--- src/rtl/seg_scan_mux_if.sv ---
// Digit scanner bus: display data in, anode/segment drive and scan status out.
//   master : producer of digit data / consumer of display drive (e.g. testbench)
//   slave  : seg_scan_mux side
// Signals:
//   enable      1 = scan, 0 = freeze scan with display dark
//   digits_in   4 bits per digit, digit k at [4k+3:4k], digit 0 rightmost
//   dp_in       per-digit decimal point request (1 = lit)
//   blank_mask  per-digit blank (1 = segments and dp dark)
//   anode       one-hot digit enable (polarity set by the scanner)
//   seg         segments {g,f,e,d,c,b,a}
//   dp          decimal point
//   digit_sel   index of the digit owning the current slot
//   frame_tick  one-cycle pulse when the scan wraps to digit 0
interface seg_scan_mux_if #(
  parameter int unsigned NUM_DIGITS = 4
);
  localparam int unsigned SEL_W = $clog2(NUM_DIGITS);

  logic                    enable;
  logic [4*NUM_DIGITS-1:0] digits_in;
  logic [NUM_DIGITS-1:0]   dp_in;
  logic [NUM_DIGITS-1:0]   blank_mask;
  logic [NUM_DIGITS-1:0]   anode;
  logic [6:0]              seg;
  logic                    dp;
  logic [SEL_W-1:0]        digit_sel;
  logic                    frame_tick;

  modport master (
    output enable, digits_in, dp_in, blank_mask,
    input  anode, seg, dp, digit_sel, frame_tick
  );

  modport slave (
    input  enable, digits_in, dp_in, blank_mask,
    output anode, seg, dp, digit_sel, frame_tick
  );
endinterface

--- src/rtl/seg_scan_mux.sv ---
// Time-multiplexed seven-segment scanner with hex decode, per-digit blanking
// and an anti-ghosting dead time at the start of every digit slot.
// Ports:
//   clk    system clock
//   rst_n  asynchronous active-low reset (all drive outputs go inactive)
//   bus    seg_scan_mux_if slave: digit data in, anode/seg/dp/status out
module seg_scan_mux #(
  parameter int unsigned NUM_DIGITS  = 4,
  parameter int unsigned SEL_W       = $clog2(NUM_DIGITS),
  parameter int unsigned REFRESH_DIV = 100000,
  parameter int unsigned DEAD_CYCLES = 16,
  parameter bit          ACTIVE_LOW  = 1'b1
) (
  input  logic          clk,
  input  logic          rst_n,
  seg_scan_mux_if.slave bus
);

  localparam int unsigned      CNT_W    = $clog2(REFRESH_DIV);
  localparam logic             INV      = ACTIVE_LOW;
  localparam logic [CNT_W-1:0] CNT_LAST = CNT_W'(REFRESH_DIV - 1);
  localparam logic [SEL_W-1:0] IDX_LAST = SEL_W'(NUM_DIGITS - 1);

  logic [CNT_W-1:0]      cnt_q, cnt_d;
  logic [SEL_W-1:0]      idx_q, idx_d;
  logic [NUM_DIGITS-1:0] anode_q, anode_d;
  logic [6:0]            seg_q, seg_d;
  logic                  dp_q, dp_d;
  logic [SEL_W-1:0]      digit_sel_q, digit_sel_d;
  logic                  frame_tick_q, frame_tick_d;

  logic                  live;
  logic [NUM_DIGITS-1:0] anode_hi;
  logic [6:0]            seg_hi;
  logic                  dp_hi;

  // Hex digit to active-high segment pattern {g,f,e,d,c,b,a}.
  function automatic logic [6:0] glyph(input logic [3:0] v);
    case (v)
      4'h0:    glyph = 7'h3F;
      4'h1:    glyph = 7'h06;
      4'h2:    glyph = 7'h5B;
      4'h3:    glyph = 7'h4F;
      4'h4:    glyph = 7'h66;
      4'h5:    glyph = 7'h6D;
      4'h6:    glyph = 7'h7D;
      4'h7:    glyph = 7'h07;
      4'h8:    glyph = 7'h7F;
      4'h9:    glyph = 7'h6F;
      4'hA:    glyph = 7'h77;
      4'hB:    glyph = 7'h7C;
      4'hC:    glyph = 7'h39;
      4'hD:    glyph = 7'h5E;
      4'hE:    glyph = 7'h79;
      default: glyph = 7'h71;
    endcase
  endfunction

  // Next scan state, and output drive computed from that next state so the
  // registered outputs always describe the slot the counters are in.
  always_comb begin
    cnt_d        = cnt_q;
    idx_d        = idx_q;
    frame_tick_d = 1'b0;
    anode_hi     = '0;
    seg_hi       = '0;
    dp_hi        = 1'b0;

    if (bus.enable) begin
      if (cnt_q == CNT_LAST) begin
        cnt_d = '0;
        if (idx_q == IDX_LAST) begin
          idx_d        = '0;
          frame_tick_d = 1'b1;
        end else begin
          idx_d = idx_q + SEL_W'(1);
        end
      end else begin
        cnt_d = cnt_q + CNT_W'(1);
      end
    end

    // Dead time keeps all anodes off while the previous digit's charge drains.
    live = bus.enable &&
           !((DEAD_CYCLES != 0) && (cnt_d < CNT_W'(DEAD_CYCLES)));

    // Explicit compare per digit so indices beyond NUM_DIGITS never select.
    for (int unsigned k = 0; k < NUM_DIGITS; k++) begin
      if (live && (idx_d == SEL_W'(k))) begin
        anode_hi[k] = 1'b1;
        if (!bus.blank_mask[k]) begin
          seg_hi = glyph(bus.digits_in[4*k +: 4]);
          dp_hi  = bus.dp_in[k];
        end
      end
    end

    anode_d     = anode_hi ^ {NUM_DIGITS{INV}};
    seg_d       = seg_hi ^ {7{INV}};
    dp_d        = dp_hi ^ INV;
    digit_sel_d = idx_d;
  end

  // State and output registers.
  always_ff @(posedge clk or negedge rst_n) begin
    if (!rst_n) begin
      cnt_q        <= '0;
      idx_q        <= '0;
      anode_q      <= {NUM_DIGITS{INV}};
      seg_q        <= {7{INV}};
      dp_q         <= INV;
      digit_sel_q  <= '0;
      frame_tick_q <= 1'b0;
    end else begin
      cnt_q        <= cnt_d;
      idx_q        <= idx_d;
      anode_q      <= anode_d;
      seg_q        <= seg_d;
      dp_q         <= dp_d;
      digit_sel_q  <= digit_sel_d;
      frame_tick_q <= frame_tick_d;
    end
  end

  assign bus.anode      = anode_q;
  assign bus.seg        = seg_q;
  assign bus.dp         = dp_q;
  assign bus.digit_sel  = digit_sel_q;
  assign bus.frame_tick = frame_tick_q;

endmodule
--- src/flat_wrapper.sv ---
// flat-port wrapper written by rule: the top's interface ports become plain ports
module seg_scan_mux_flat 
#(
  parameter int unsigned NUM_DIGITS  = 4,
  parameter int unsigned SEL_W       = $clog2(NUM_DIGITS),
  parameter int unsigned REFRESH_DIV = 100000,
  parameter int unsigned DEAD_CYCLES = 16,
  parameter bit          ACTIVE_LOW  = 1'b1
)
  (clk, rst_n, bus_enable, bus_digits_in, bus_dp_in, bus_blank_mask, bus_anode, bus_seg, bus_dp, bus_digit_sel, bus_frame_tick);
  seg_scan_mux_if #(.NUM_DIGITS(NUM_DIGITS)) bus_i ();
  input  logic clk;
  input  logic rst_n;
  input wire logic [$bits(bus_i.enable)-1:0] bus_enable;
  input wire logic [$bits(bus_i.digits_in)-1:0] bus_digits_in;
  input wire logic [$bits(bus_i.dp_in)-1:0] bus_dp_in;
  input wire logic [$bits(bus_i.blank_mask)-1:0] bus_blank_mask;
  output wire logic [$bits(bus_i.anode)-1:0] bus_anode;
  output wire logic [$bits(bus_i.seg)-1:0] bus_seg;
  output wire logic [$bits(bus_i.dp)-1:0] bus_dp;
  output wire logic [$bits(bus_i.digit_sel)-1:0] bus_digit_sel;
  output wire logic [$bits(bus_i.frame_tick)-1:0] bus_frame_tick;
  assign bus_i.enable = bus_enable;
  assign bus_i.digits_in = bus_digits_in;
  assign bus_i.dp_in = bus_dp_in;
  assign bus_i.blank_mask = bus_blank_mask;
  assign bus_anode = bus_i.anode;
  assign bus_seg = bus_i.seg;
  assign bus_dp = bus_i.dp;
  assign bus_digit_sel = bus_i.digit_sel;
  assign bus_frame_tick = bus_i.frame_tick;
  seg_scan_mux #(.NUM_DIGITS(NUM_DIGITS), .SEL_W(SEL_W), .REFRESH_DIV(REFRESH_DIV), .DEAD_CYCLES(DEAD_CYCLES), .ACTIVE_LOW(ACTIVE_LOW)) u_core (.clk(clk), .rst_n(rst_n), .bus(bus_i));
endmodule
--- config.mk ---
export PLATFORM = asap7
export DESIGN_NAME = seg_scan_mux_flat
export DESIGN_NICKNAME = d
export VERILOG_FILES = /design/src/rtl/seg_scan_mux_if.sv /design/src/rtl/seg_scan_mux.sv /design/src/flat_wrapper.sv
export SDC_FILE = /design/constraint.sdc
export NUM_CORES = 1
export LEC_CHECK = 0
export CORE_MARGIN = 1
export CORE_UTILIZATION = 35
export CORNER = TC
export CTS_CLUSTER_SIZE = 12
export DETAILED_ROUTE_END_ITERATION = 8
export DONT_BUFFER_PORTS = 1
export SYNTH_ARGS = -nofsm -noshare
export SYNTH_HDL_FRONTEND = slang
export SYNTH_SLANG_ARGS = --single-unit
--- constraint.sdc ---
# times in ps, capacitances in fF
create_clock -name clk -period 796 [get_ports clk]
set_clock_uncertainty 20 [all_clocks]
set_input_delay 39.8 -clock clk [delete_from_list [all_inputs] [get_ports clk]]
set_output_delay 39.8 -clock clk [all_outputs]
set_load 0.5 [all_outputs]
==> results of run 1 <==
critical path: cells and delay by family, from the launching register on:
family | cells | cell delay [ps]
XOR/XNOR | 1 | 30
AO/OA/AOI/OAI | 2 | 96
buffers and inverters | 1 | 18
AND/OR/NAND/NOR | 4 | 287
flip-flops | 1 | 86
cell usage after synthesis (all sizes together):
master,count
AND2,15
AND3,32
AND4,25
AND5,2
AO21,27
AO22,3
AO221,8
AO32,4
AOI21,1
AOI22,2
BUF,25
DFFASRHQN,32
INV,49
MAJ,4
NAND2,14
NAND3,2
NOR2,8
NOR3,3
OA21,16
OA211,1
OA22,3
OAI21,11
OAI22,1
OR2,10
OR3,18
OR4,2
OR5,5
TIEHI,1
XNOR2,15
XOR2,9
state kept, by name (all words and copies together) (netlist names):
signal,flops
u_core.bus.anode,4
u_core.idx_q,2
u_core.bus.seg,7
u_core.bus.frame_tick,1
u_core.bus.dp,1
u_core.cnt_q,17
stage by stage:
step	total power, W	util	worst slack (ps)	hold WS (ps)	std cells
3_3_place_gp	0.000111	0.372	256	-2.71	434
6_report	0.000155	0.385	238	3.71	448
2_1_floorplan	0.000112	-	363	-6.87	379
4_1_cts	0.000155	0.385	241	5.17	448
3_5_place_dp	0.000112	0.372	252	-2.58	434
5_1_grt	0.000160	0.385	223	4.99	448
cell type report:
type,count,area [sq um]
flip-flops and latches,32,12.1
tie cells,32,1.40
inverters,49,2.16
well taps,80,2.33
clock buffers,8,1.09
multi-input cells,241,25.7
fillers,610,72.5
repair buffers,6,0.437
final timing paths:
path	from	to	slack [ps]	cells after the start
worst min-delay path	rst_n	u_core.cnt_q[14]	4	2
worst max-delay path	u_core.cnt_q[5]	u_core.bus.dp	238	8
worst max register to register	u_core.cnt_q[5]	u_core.bus.dp	238	8
worst min register to register	u_core.idx_q[0]	u_core.bus.frame_tick	53	1
max in group asynchronous	rst_n	u_core.bus.seg[3]	676	2
min in group clk	bus_enable	u_core.cnt_q[0]	6	2
power breakdown:
part	leakage, nW	switching, W	internal, W	total (W)
Clock	1.45	0.0000168	0.0000260	0.0000428
Combinational	24.2	0.0000199	0.0000272	0.0000472
Sequential	5.95	0.0000114	0.0000537	0.0000651
metal layers:
metal  wire [microns]  global-route usage  vias to the layer above
M7                  0                   0                        -
M6                  0                   0                        0
M5                 27              0.0161                        0
M4                 74              0.0206                       22
M3                392               0.112                      156
M2                344               0.147                     1689
M1                  -                   -                     1219
cell families (layout without fill, tap and decap cells):
logic type               after synthesis  in the layout
AND/OR/NAND/NOR                      136            136
AO/OA/AOI/OAI                         77             77
buffers and inverters                 74             63
flip-flops                            32             32
XOR/XNOR                              24             24
adder cells (fa/ha/maj)                4              4
other                                  1             32
layout by cell type (no fill, tap or decap), types with 7 or more instances in the layout:
cell	instances
XNOR2x2	15
AND3x1	32
NOR2x1	8
XOR2x2	9
OR2x2	10
AND2x2	15
AO221x2	7
OA21x2	16
INVx1	48
DFFASRHQNx1	32
AO21x1	27
OR3x1	18
TIEHIx1	32
NAND2x1	14
AND4x1	25
OAI21x1	11
==> summary.txt, run 1 <==
Detailed routing
  • Final wirelength: 839 microns
  • Drt wl/cell: around 1.9 microns
  • DR DRC count: 0
  • Drt pass-1 iters: 4
  • Routed Antenna Nets: 0
  • Vias: 3,086
  • Vias per cell: 6.89
  • Number of DRC markers in iteration 0: 87

Status
  • Outcome: finished clean

Critical path
  • CP Launch Type: flop
  • CP dominant cell by count: OR5x1
  • CP required: 815 ps
  • Crit path DAT: just under 600 ps
  • Critical-path top delay cell: OR5x1
  • CP Capture Type: flop
  • Critical path class: reg -> reg
  • Crit path largest cell delay: 131 ps
  • Worst path cell trace: OR5x1 -> OR4x1 -> XOR2x2 -> OR5x1 -> OR5x1 -> OAI21x1 -> AO221x2 -> BUFx2
  • Crit Path Max Fanout: 29

Timing
  • Tmin final: 558 ps
  • Worst relative slew slack: 0.257
  • Final Hold Vio Count: 0
  • Fin crit share: 0.701
  • Measured slew at the worst slew-check pin: ~240 ps
  • Slew Limit Fails: 0
  • Final Setup Violations: 0
  • Fmax: between 1500 and 2000 MHz
  • RSZ-0062 raised after global routing: false
  • Post-route setup TNS: 0 ps

CTS
  • Clk slew on worst S/H paths: 21 ps
  • Skew-Pair Late Insertion Delay: 55 ps
  • CTS tree: done
  • CTS Root Cell: BUFx4
  • CTS Hold Bufs: 6
  • H-Tree Depth: 2
  • Cts repair resizes: 0
  • Postcts setup bufs: 0
  • Sink Count: 32
  • Maximum clock insertion buffer count: 2
  • CTS Buf Count: 5

Power
  • Power density over the cells: about 3400 mW/mm^2
  • Max rail drop VDD: approximately 0.0016 V
  • Leakage power: 31.6 nW

Synth
  • Area contributors post-synth: DFFASRHQNx1, AND3x1, AND4x1
  • Ys Warns: 1
  • Main combinational cell family by area after synthesis: simple AND/OR/NAND/NOR gates
  • Adder-Cell Fraction of Synth Area: 0.0124
  • Area of the mapped netlist: 42.2 sq um
  • Flop and latch count out of synthesis: 32
  • Simple-gate share of the synthesized area: 0.305
  • Post-synthesis xor/xnor area fraction: 0.0912
  • Seq/Total Area, Yosys: 0.287
  • Syn Inst Count: ~350
  • Compound-gate portion of the synthesized area: 0.202
  • Top cell type's share of synthesized area: 0.287
  • Yosys cell types: 34
  • Yosys top cell by area: DFFASRHQNx1
  • Syn_area_per_cell: around 0.12 sq um

Hold path
  • Hold WC Path Type: in -> async

Floorplan
  • Die area: 169 sq um
  • Core Rows: 40
  • Ports: 42
  • Starting Density: 0.358
  • Core Area: between 100 and 150 sq um
  • Chip height: 13.0 microns
  • Die W: 13.0 microns

Run
  • Max-cap violations: 0

Cells and area
  • Area grow syn2layout: 7.29%
  • Diodes inserted: 0
  • Nets: between 300 and 400
  • Share of cells above drive strength 1: 0.258
  • Design Area, Final: 45.3 sq um

GRT
  • Total GRT Usage: 0.0602
  • Vias in the first global route: 2,776
  • Largest net degree at the start of global routing: 33
  • First-pass GRT wire length: 1330 microns
  • Grt ovf: 0

Placed design
  • Detail Placement HPWL: approximately 640 microns
  • Buffers on Ports: 0
  • Cell Area, Placed: 43.8 sq um
  • Global placer's final weighted congestion: around 0.54
Power figures use the tool's default switching activity.
==> run 2, diff against run 1 <==
--- a/config.mk
+++ b/config.mk
@@ -5,6 +5,7 @@
 export SDC_FILE = /design/constraint.sdc
 export NUM_CORES = 1
 export LEC_CHECK = 0
+export ABC_AREA = 1
 export CORE_MARGIN = 1
 export CORE_UTILIZATION = 35
 export CORNER = TC
==> constraint.sdc (replaced) <==
# times in ps, capacitances in fF
create_clock -name clk -period 540 [get_ports clk]
set_clock_uncertainty 20 [all_clocks]
set_input_delay 27 -clock clk [delete_from_list [all_inputs] [get_ports clk]]
set_output_delay 27 -clock clk [all_outputs]
set_load 0.5 [all_outputs]
==> summary.txt, run 2 <==
Status
  • Outcome: finished clean

Synth
  • Top cell type's share of synthesized area: 0.260 (-0.0269)
  • Area of the mapped netlist: 46.6 sq um (+10%)
  • Synth top cells by count: INVx1, NAND2x1, NOR2x1
  • Syn Inst Count: 389 (+12%)
  • Ys Warns: 1 (unchanged)
  • Syn_area_per_cell: 0.120 sq um (-1.3%)
  • Seq/Total Area, Yosys: 0.260 (-0.0269)
  • Area contributors post-synth: DFFASRHQNx1, NAND3x1, NAND2x1
  • Yosys top cell by area: DFFASRHQNx1
  • Main synth FF type: DFFASRHQNx1
  • Asr flop ratio synth: 1.00 (unchanged)
  • Count leader, synth: INVx1
  • Yosys cell types: 34 (unchanged)
  • Flop and latch count out of synthesis: 32 (unchanged)

Floorplan
  • Die W: 13.5 microns (+4.3%)
  • Core Rows: 42 (+5.0%)
  • Starting Density: 0.357 (-0.00128)
  • Ports: 42 (unchanged)
  • Chip height: 13.5 microns (+4.3%)
  • Core Area: 130 sq um (+11%)
  • Die area: 183 sq um (+8.7%)

Timing
  • Measured slew at the worst slew-check pin: 116 ps (-122 ps)
  • Final Hold Vio Count: 0 (unchanged)
  • Fin crit share: 0.936 (+0.235)
  • Post-route setup TNS: 0 ps (unchanged)
  • Tmin final: 505 ps (-52.8 ps)
  • Slew Limit Fails: 0 (unchanged)
  • Fmax: 1980 MHz (+10%)
  • Worst relative slew slack: 0.638 (+0.381)
  • RSZ-0062 raised after global routing: false
  • Final Setup Violations: 0 (unchanged)

Critical path
  • CP Capture Type: flop
  • CP Launch Type: flop
  • CP required: 559 ps (-257 ps)
  • Crit Path Max Fanout: 11 (-62%)
  • Crit path DAT: 524 ps (-53 ps)
  • Critical path class: reg -> reg

CTS
  • CTS Buf Count: 5 (unchanged)
  • Sink Count: 32 (unchanged)
  • CTS Root Cell: BUFx4
  • CTS tree: done
  • Clk slew on worst S/H paths: 20 ps (about the same)
  • Skew-Pair Late Insertion Delay: 54 ps (about the same)
  • Postcts setup bufs: 0 (unchanged)
  • H-Tree Depth: 2 (unchanged)
  • Maximum clock insertion buffer count: 2 (unchanged)
  • Cts repair resizes: 0 (unchanged)

Cells and area
  • Most frequent cells in the layout: INVx1, NAND2x1, NOR2x1
  • Most common cell after layout, fill and taps aside: INVx1
  • Nets: 476 (+21%)
  • Register bank with the most flops: u_core.cnt_q
  • Design Area, Final: 52.7 sq um (+16%)
  • Share of cells above drive strength 1: 0.236 (-0.0221)
  • Fill count: 671 (+10%)
  • Diodes inserted: 0 (unchanged)
  • Max reg flops: 17 (unchanged)
  • Area grow syn2layout: 13.1%

Power
  • Power density over the cells: 5680 mW/mm^2 (+66%)
  • Internal Power: 0.000169 W (+58%)
  • NetSw: 0.000130 W (+170%)
  • Sw Share: 0.434 (+0.124)
  • Leakage power: 36.2 nW (+15%)
  • Max rail drop VDD: 0.00153 V (-3.1%)
  • Clock Power Share: 0.173 (-0.103)
  • Combinational share of power: 0.451 (+0.147)
  • Sequential fraction of design power: 0.377 (-0.043)

Detailed routing
  • Vias per cell: 6.24 (-9.4%)
  • Vias: 3,328 (+7.8%)
  • Drt wl/cell: 1.70 microns (-9.4%)
  • Drt pass-1 iters: 2 (-2)
  • Final wirelength: 904 microns (+7.7%)
  • DR DRC count: 0 (unchanged)
  • Routed Antenna Nets: 0 (unchanged)
  • Number of DRC markers in iteration 0: 58 (-33%)

GRT
  • Grt ovf: 0 (unchanged)
  • Total GRT Usage: 0.0630 (+0.00280)
  • Vias in the first global route: 3,164 (+14%)
  • First-pass GRT wire length: 1480 microns (+12%)
  • Largest net degree at the start of global routing: 21 (-36%)

Placed design
  • Detail Placement HPWL: 739 microns (+16%)
  • Buffers on Ports: 0 (unchanged)
  • Cell Area, Placed: 49.3 sq um (+13%)
  • Global placer's final weighted congestion: 0.557 (+2.6%)

Hold path
  • Hold WC Path Type: in -> reg

Run
  • Max-cap violations: 0 (unchanged)
[run 2: changes by cell type in the layout (fill, tap and decap cells not counted), sizes merged, moves of 10 or more]
| cell | change |
|---|---|
| AND3 | -20 |
| AND4 | -23 |
| AOI21 | +21 |
| BUF | +28 |
| INV | +26 |
| NAND2 | +27 |
| NAND3 | +35 |
| NOR2 | +40 |
| OR2 | -10 |
| OR3 | -11 |
| XNOR2 | -13 |
[run 2: through the flow]
stage                     total power (W)  utilization  instances  worst slack (ps)  hold slack (ps)
after global placement           0.000241        0.378        491              75.6            -14.4
after global routing             0.000311        0.404        533              7.54             1.34
after CTS                        0.000300        0.404        533              33.4             1.11
after floorplan                  0.000234            -        420               127            -19.7
after detailed placement         0.000241        0.378        491              66.2            -13.3
final                            0.000299        0.404        533              34.8             2.13
[run 2: routing by layer]
metal  track usage  up-vias  wire [microns]
M4          0.0210       24              81
M2           0.132     1807             314
M6               0        0               0
M1               -     1336               -
M3           0.141      161             490
M5         0.00970        0              18
M7               0        -               0
[run 2: kinds of logic (layout without fill, tap and decap cells)]
logic type | Yosys count | after routing | share of synthesized area
AND/OR/NAND/NOR | 176 | 176 | 0.419
flip-flops | 32 | 32 | 0.260
XOR/XNOR | 10 | 10 | 0.0344
other | 1 | 32 | 0.000939
AO/OA/AOI/OAI | 82 | 82 | 0.189
buffers and inverters | 88 | 117 | 0.0964
[run 2: worst paths after layout]
path / from / slack [ps] / cells after the start / end
min in group asynchronous: rst_n / 14 / 4 / u_core.bus.anode[3]
setup reg to reg: u_core.cnt_q[1] / 35 / 16 / u_core.bus.seg[6]
setup / recovery: u_core.cnt_q[1] / 35 / 16 / u_core.bus.seg[6]
hold reg to reg: u_core.idx_q[0] / 63 / 2 / u_core.idx_q[0]
hold / removal: bus_enable / 2 / 3 / u_core.cnt_q[14]
max in group asynchronous: rst_n / 403 / 5 / u_core.cnt_q[1]
[run 2: area by class of cell]
| class | count | area [sq um] | area share |
|---|---|---|---|
| Tie cell | 32 | 1.40 | 0.0266 |
| Inverter | 75 | 3.37 | 0.0639 |
| Clock buffer | 7 | 0.860 | 0.0163 |
| Sequential cell | 32 | 12.1 | 0.230 |
| Multi-Input combinational cell | 268 | 29.9 | 0.568 |
| Tap cell | 84 | 2.45 | 0.0465 |
| Timing Repair Buffer | 35 | 2.55 | 0.0484 |
[run 2: worst max-delay path, stage by stage (launching register included)]
cell         delay, ps
DFFASRHQNx1         82
NOR2x2              31
NAND3x2             43
NOR2x2              20
NAND2x2             27
INVx3               17
NOR2x2              15
NOR3x1              16
NAND2x1             17
OAI21x1             22
NOR2x2              47
NAND2x1             29
NOR2x2              32
AOI21x1             14
BUFx2               24
AOI21x1             11
BUFx2               19
[run 2: power groups by stage]
stage	clock network (W)	registers, W	logic [W]
after floorplan	0	0.000102	0.000132
after global placement	0	0.000114	0.000127
after detailed placement	0	0.000114	0.000127
after CTS	0.0000531	0.000113	0.000135
after global routing	0.0000551	0.000114	0.000142
final	0.0000517	0.000113	0.000135
[run 2: what timing repair did]
item	4_1_cts	5_1_grt
hold buffers	35	0
hold endpoints to repair	48	0
endpoints found under the setup margin	0	0
==> run 3, diff against run 2 <==
--- a/config.mk
+++ b/config.mk
@@ -6,9 +6,11 @@
 export NUM_CORES = 1
 export LEC_CHECK = 0
 export ABC_AREA = 1
+export CAP_MARGIN = 5
 export CORE_MARGIN = 1
 export CORE_UTILIZATION = 35
 export CORNER = TC
+export CTS_BUF_LIST = BUFx16f_ASAP7_75t_R
 export CTS_CLUSTER_SIZE = 12
 export DETAILED_ROUTE_END_ITERATION = 8
 export DONT_BUFFER_PORTS = 1
==> summary.txt, run 3 (synthesis results as in run 2) <==
Detailed routing
  • Number of DRC markers in iteration 0: 70 (+21%)
  • Vias: 3,218 (-3.3%)
  • Drt pass-1 iters: 3 (+1)
  • Routed Antenna Nets: 0 (unchanged)
  • Drt wl/cell: 1.75 microns (+2.9%)
  • Vias per cell: 6.31 (+1.1%)
  • Final wirelength: 890 microns (-1.5%)
  • DR DRC count: 0 (unchanged)

Power
  • Sequential fraction of design power: 0.335 (-0.042)
  • NetSw: 0.000136 W (+4.5%)
  • Power density over the cells: 6530 mW/mm^2 (+15%)
  • Combinational share of power: 0.385 (-0.066)
  • Leakage power: 35.8 nW (-1.0%)
  • Clock Power Share: 0.280 (+0.107)
  • Max rail drop VDD: 0.00196 V (+28%)
  • Internal Power: 0.000203 W (+20%)
  • Sw Share: 0.401 (-0.0331)

Cells and area
  • Share of cells above drive strength 1: 0.195 (-0.0412)
  • Most frequent cells in the layout: INVx1, NAND2x1, NOR2x1
  • Register bank with the most flops: u_core.cnt_q
  • Most common cell after layout, fill and taps aside: INVx1
  • Fin util: 0.398 (-0.00626)
  • Diodes inserted: 0 (unchanged)
  • Fill count: 646 (-3.7%)
  • Area grow syn2layout: 11.3%
  • Max reg flops: 17 (unchanged)
  • Nets: 453 (-4.8%)

Critical path
  • CP Capture Type: flop
  • Crit path DAT: 488 ps (-36 ps)
  • End of the critical path: u_core.bus.seg[3]
  • Origin of the critical flop-to-flop path: u_core.cnt_q[1]
  • CP required: 542 ps (-17 ps)
  • Crit Path Max Fanout: 11 (unchanged)
  • CP startpoint: u_core.cnt_q[1]
  • R2R Setup Slk: 54 ps (+19 ps)
  • RR Endpoint: u_core.bus.seg[3]
  • CP Launch Type: flop
  • Worst Reg-to-Reg Cells: 15 (-1)
  • Critical path class: reg -> reg

Timing
  • Final Setup Violations: 0 (unchanged)
  • Slew Limit Fails: 0 (unchanged)
  • Fmax: 2060 MHz (+4.0%)
  • Post-route setup TNS: 0 ps (unchanged)
  • Fin crit share: 0.900 (-0.0358)
  • Final WS setup: 54.1 ps (+19.3 ps)
  • Final Hold Vio Count: 0 (unchanged)
  • RSZ-0062 raised after global routing: false
  • Measured slew at the worst slew-check pin: 162 ps (+46.5 ps)
  • Worst relative slew slack: 0.493 (-0.145)
  • Tmin final: 486 ps (-19.3 ps)

Placed design
  • Detail Placement HPWL: 739 microns (unchanged)
  • Pre-CTS setup slack: 66.2 ps (unchanged)
  • Global placer's final weighted congestion: 0.557 (unchanged)
  • Buffers on Ports: 0 (unchanged)

CTS
  • Clk slew on worst S/H paths: 9 ps (-11 ps)
  • CTS tree: done
  • Postcts setup bufs: 0 (unchanged)
  • H-Tree Depth: 2 (unchanged)
  • CTS Root Cell: BUFx16f
  • Cts repair resizes: 0 (unchanged)
  • Skew-Pair Late Insertion Delay: 40 ps (-14 ps)
  • CTS Buf Count: 5 (unchanged)
  • Sink Count: 32 (unchanged)
  • Maximum clock insertion buffer count: 2 (unchanged)
  • CTS Hold Bufs: 12 (-66%)

Hold path
  • Hold WC Path Type: in -> reg
  • Hold Path Origin: bus_digits_in[12]

GRT
  • Total GRT Usage: 0.0626 (-0.000428)
  • First-pass GRT wire length: 1460 microns (-1.9%)
  • Largest net degree at the start of global routing: 33 (+57%)
  • Grt ovf: 0 (unchanged)
  • Vias in the first global route: 3,031 (-4.2%)

Floorplan
  • Core Area: 130 sq um (unchanged)
  • Ports: 42 (unchanged)
  • Starting Density: 0.357 (unchanged)
  • Die W: 13.5 microns (unchanged)
  • Core Rows: 42 (unchanged)
  • Chip height: 13.5 microns (unchanged)
  • Die area: 183 sq um (unchanged)

Run
  • Max-cap violations: 0 (unchanged)

Status
  • Outcome: finished clean
[run 3: how the worst min path moves through the flow]
stage	endpoint	slack, ps	depth (start not counted)
6_report	u_core.bus.seg[2]	0.4	3
5_1_grt	u_core.bus.seg[2]	2	3
4_1_cts	u_core.bus.seg[2]	0.2	3
3_5_place_dp	u_core.bus.anode[3]	-13	0
3_3_place_gp	u_core.bus.anode[3]	-14	0
2_1_floorplan	u_core.bus.anode[0]	-20	0
[run 3: worst max-delay path: stages, from the launching register on]
cell	delay, ps
DFFASRHQNx1	78
NOR2x2	31
NAND3x2	43
NOR2x2	20
NAND2x2	27
INVx3	17
NOR2x2	15
NOR3x1	16
NAND2x1	17
OAI21x1	22
NOR2x2	46
NAND2x1	29
NOR2x2	32
AOI21x1	14
BUFx2	24
AOI21x1	11
[run 3: stage by stage]
step / area (sq um) / cells / hold WS [ps] / power, W
after floorplan: 47.9 / 420 / -19.7 / 0.000234
after global routing: 51.9 / 510 / 2.06 / 0.000351
final: 51.9 / 510 / 0.354 / 0.000339
after global placement: 49.3 / 491 / -14.4 / 0.000241
after CTS: 51.9 / 510 / 0.176 / 0.000340
after detailed placement: 49.3 / 491 / -13.3 / 0.000241
[run 3: final cells by class]
type                            count  area (sq um)  area share
Sequential cell                    32          12.1       0.234
Multi-Input combinational cell    268          29.9       0.577
Clock inverter                      2         0.117     0.00225
Inverter                           75          3.37      0.0649
Timing Repair Buffer               12         0.875      0.0169
Tie cell                           32          1.40      0.0270
Tap cell                           84          2.45      0.0472
Clock buffer                        5          1.60      0.0309
[run 3: power by group through the flow]
stage | registers [W] | logic, W | clock network, W
detailed placement | 0.000114 | 0.000127 | 0
CTS | 0.000113 | 0.000131 | 0.0000958
global route | 0.000115 | 0.000137 | 0.0000982
floorplan | 0.000102 | 0.000132 | 0
finish | 0.000114 | 0.000130 | 0.0000947
global placement | 0.000114 | 0.000127 | 0
[run 3: layer usage]
metal  up-vias  routed length, microns  GRT usage
M1        1290                       -          -
M2        1748                     308      0.131
M3         152                     474      0.135
M4          28                      84     0.0225
M5           0                      22     0.0148
M6           0                       0          0
M7           -                       0          0
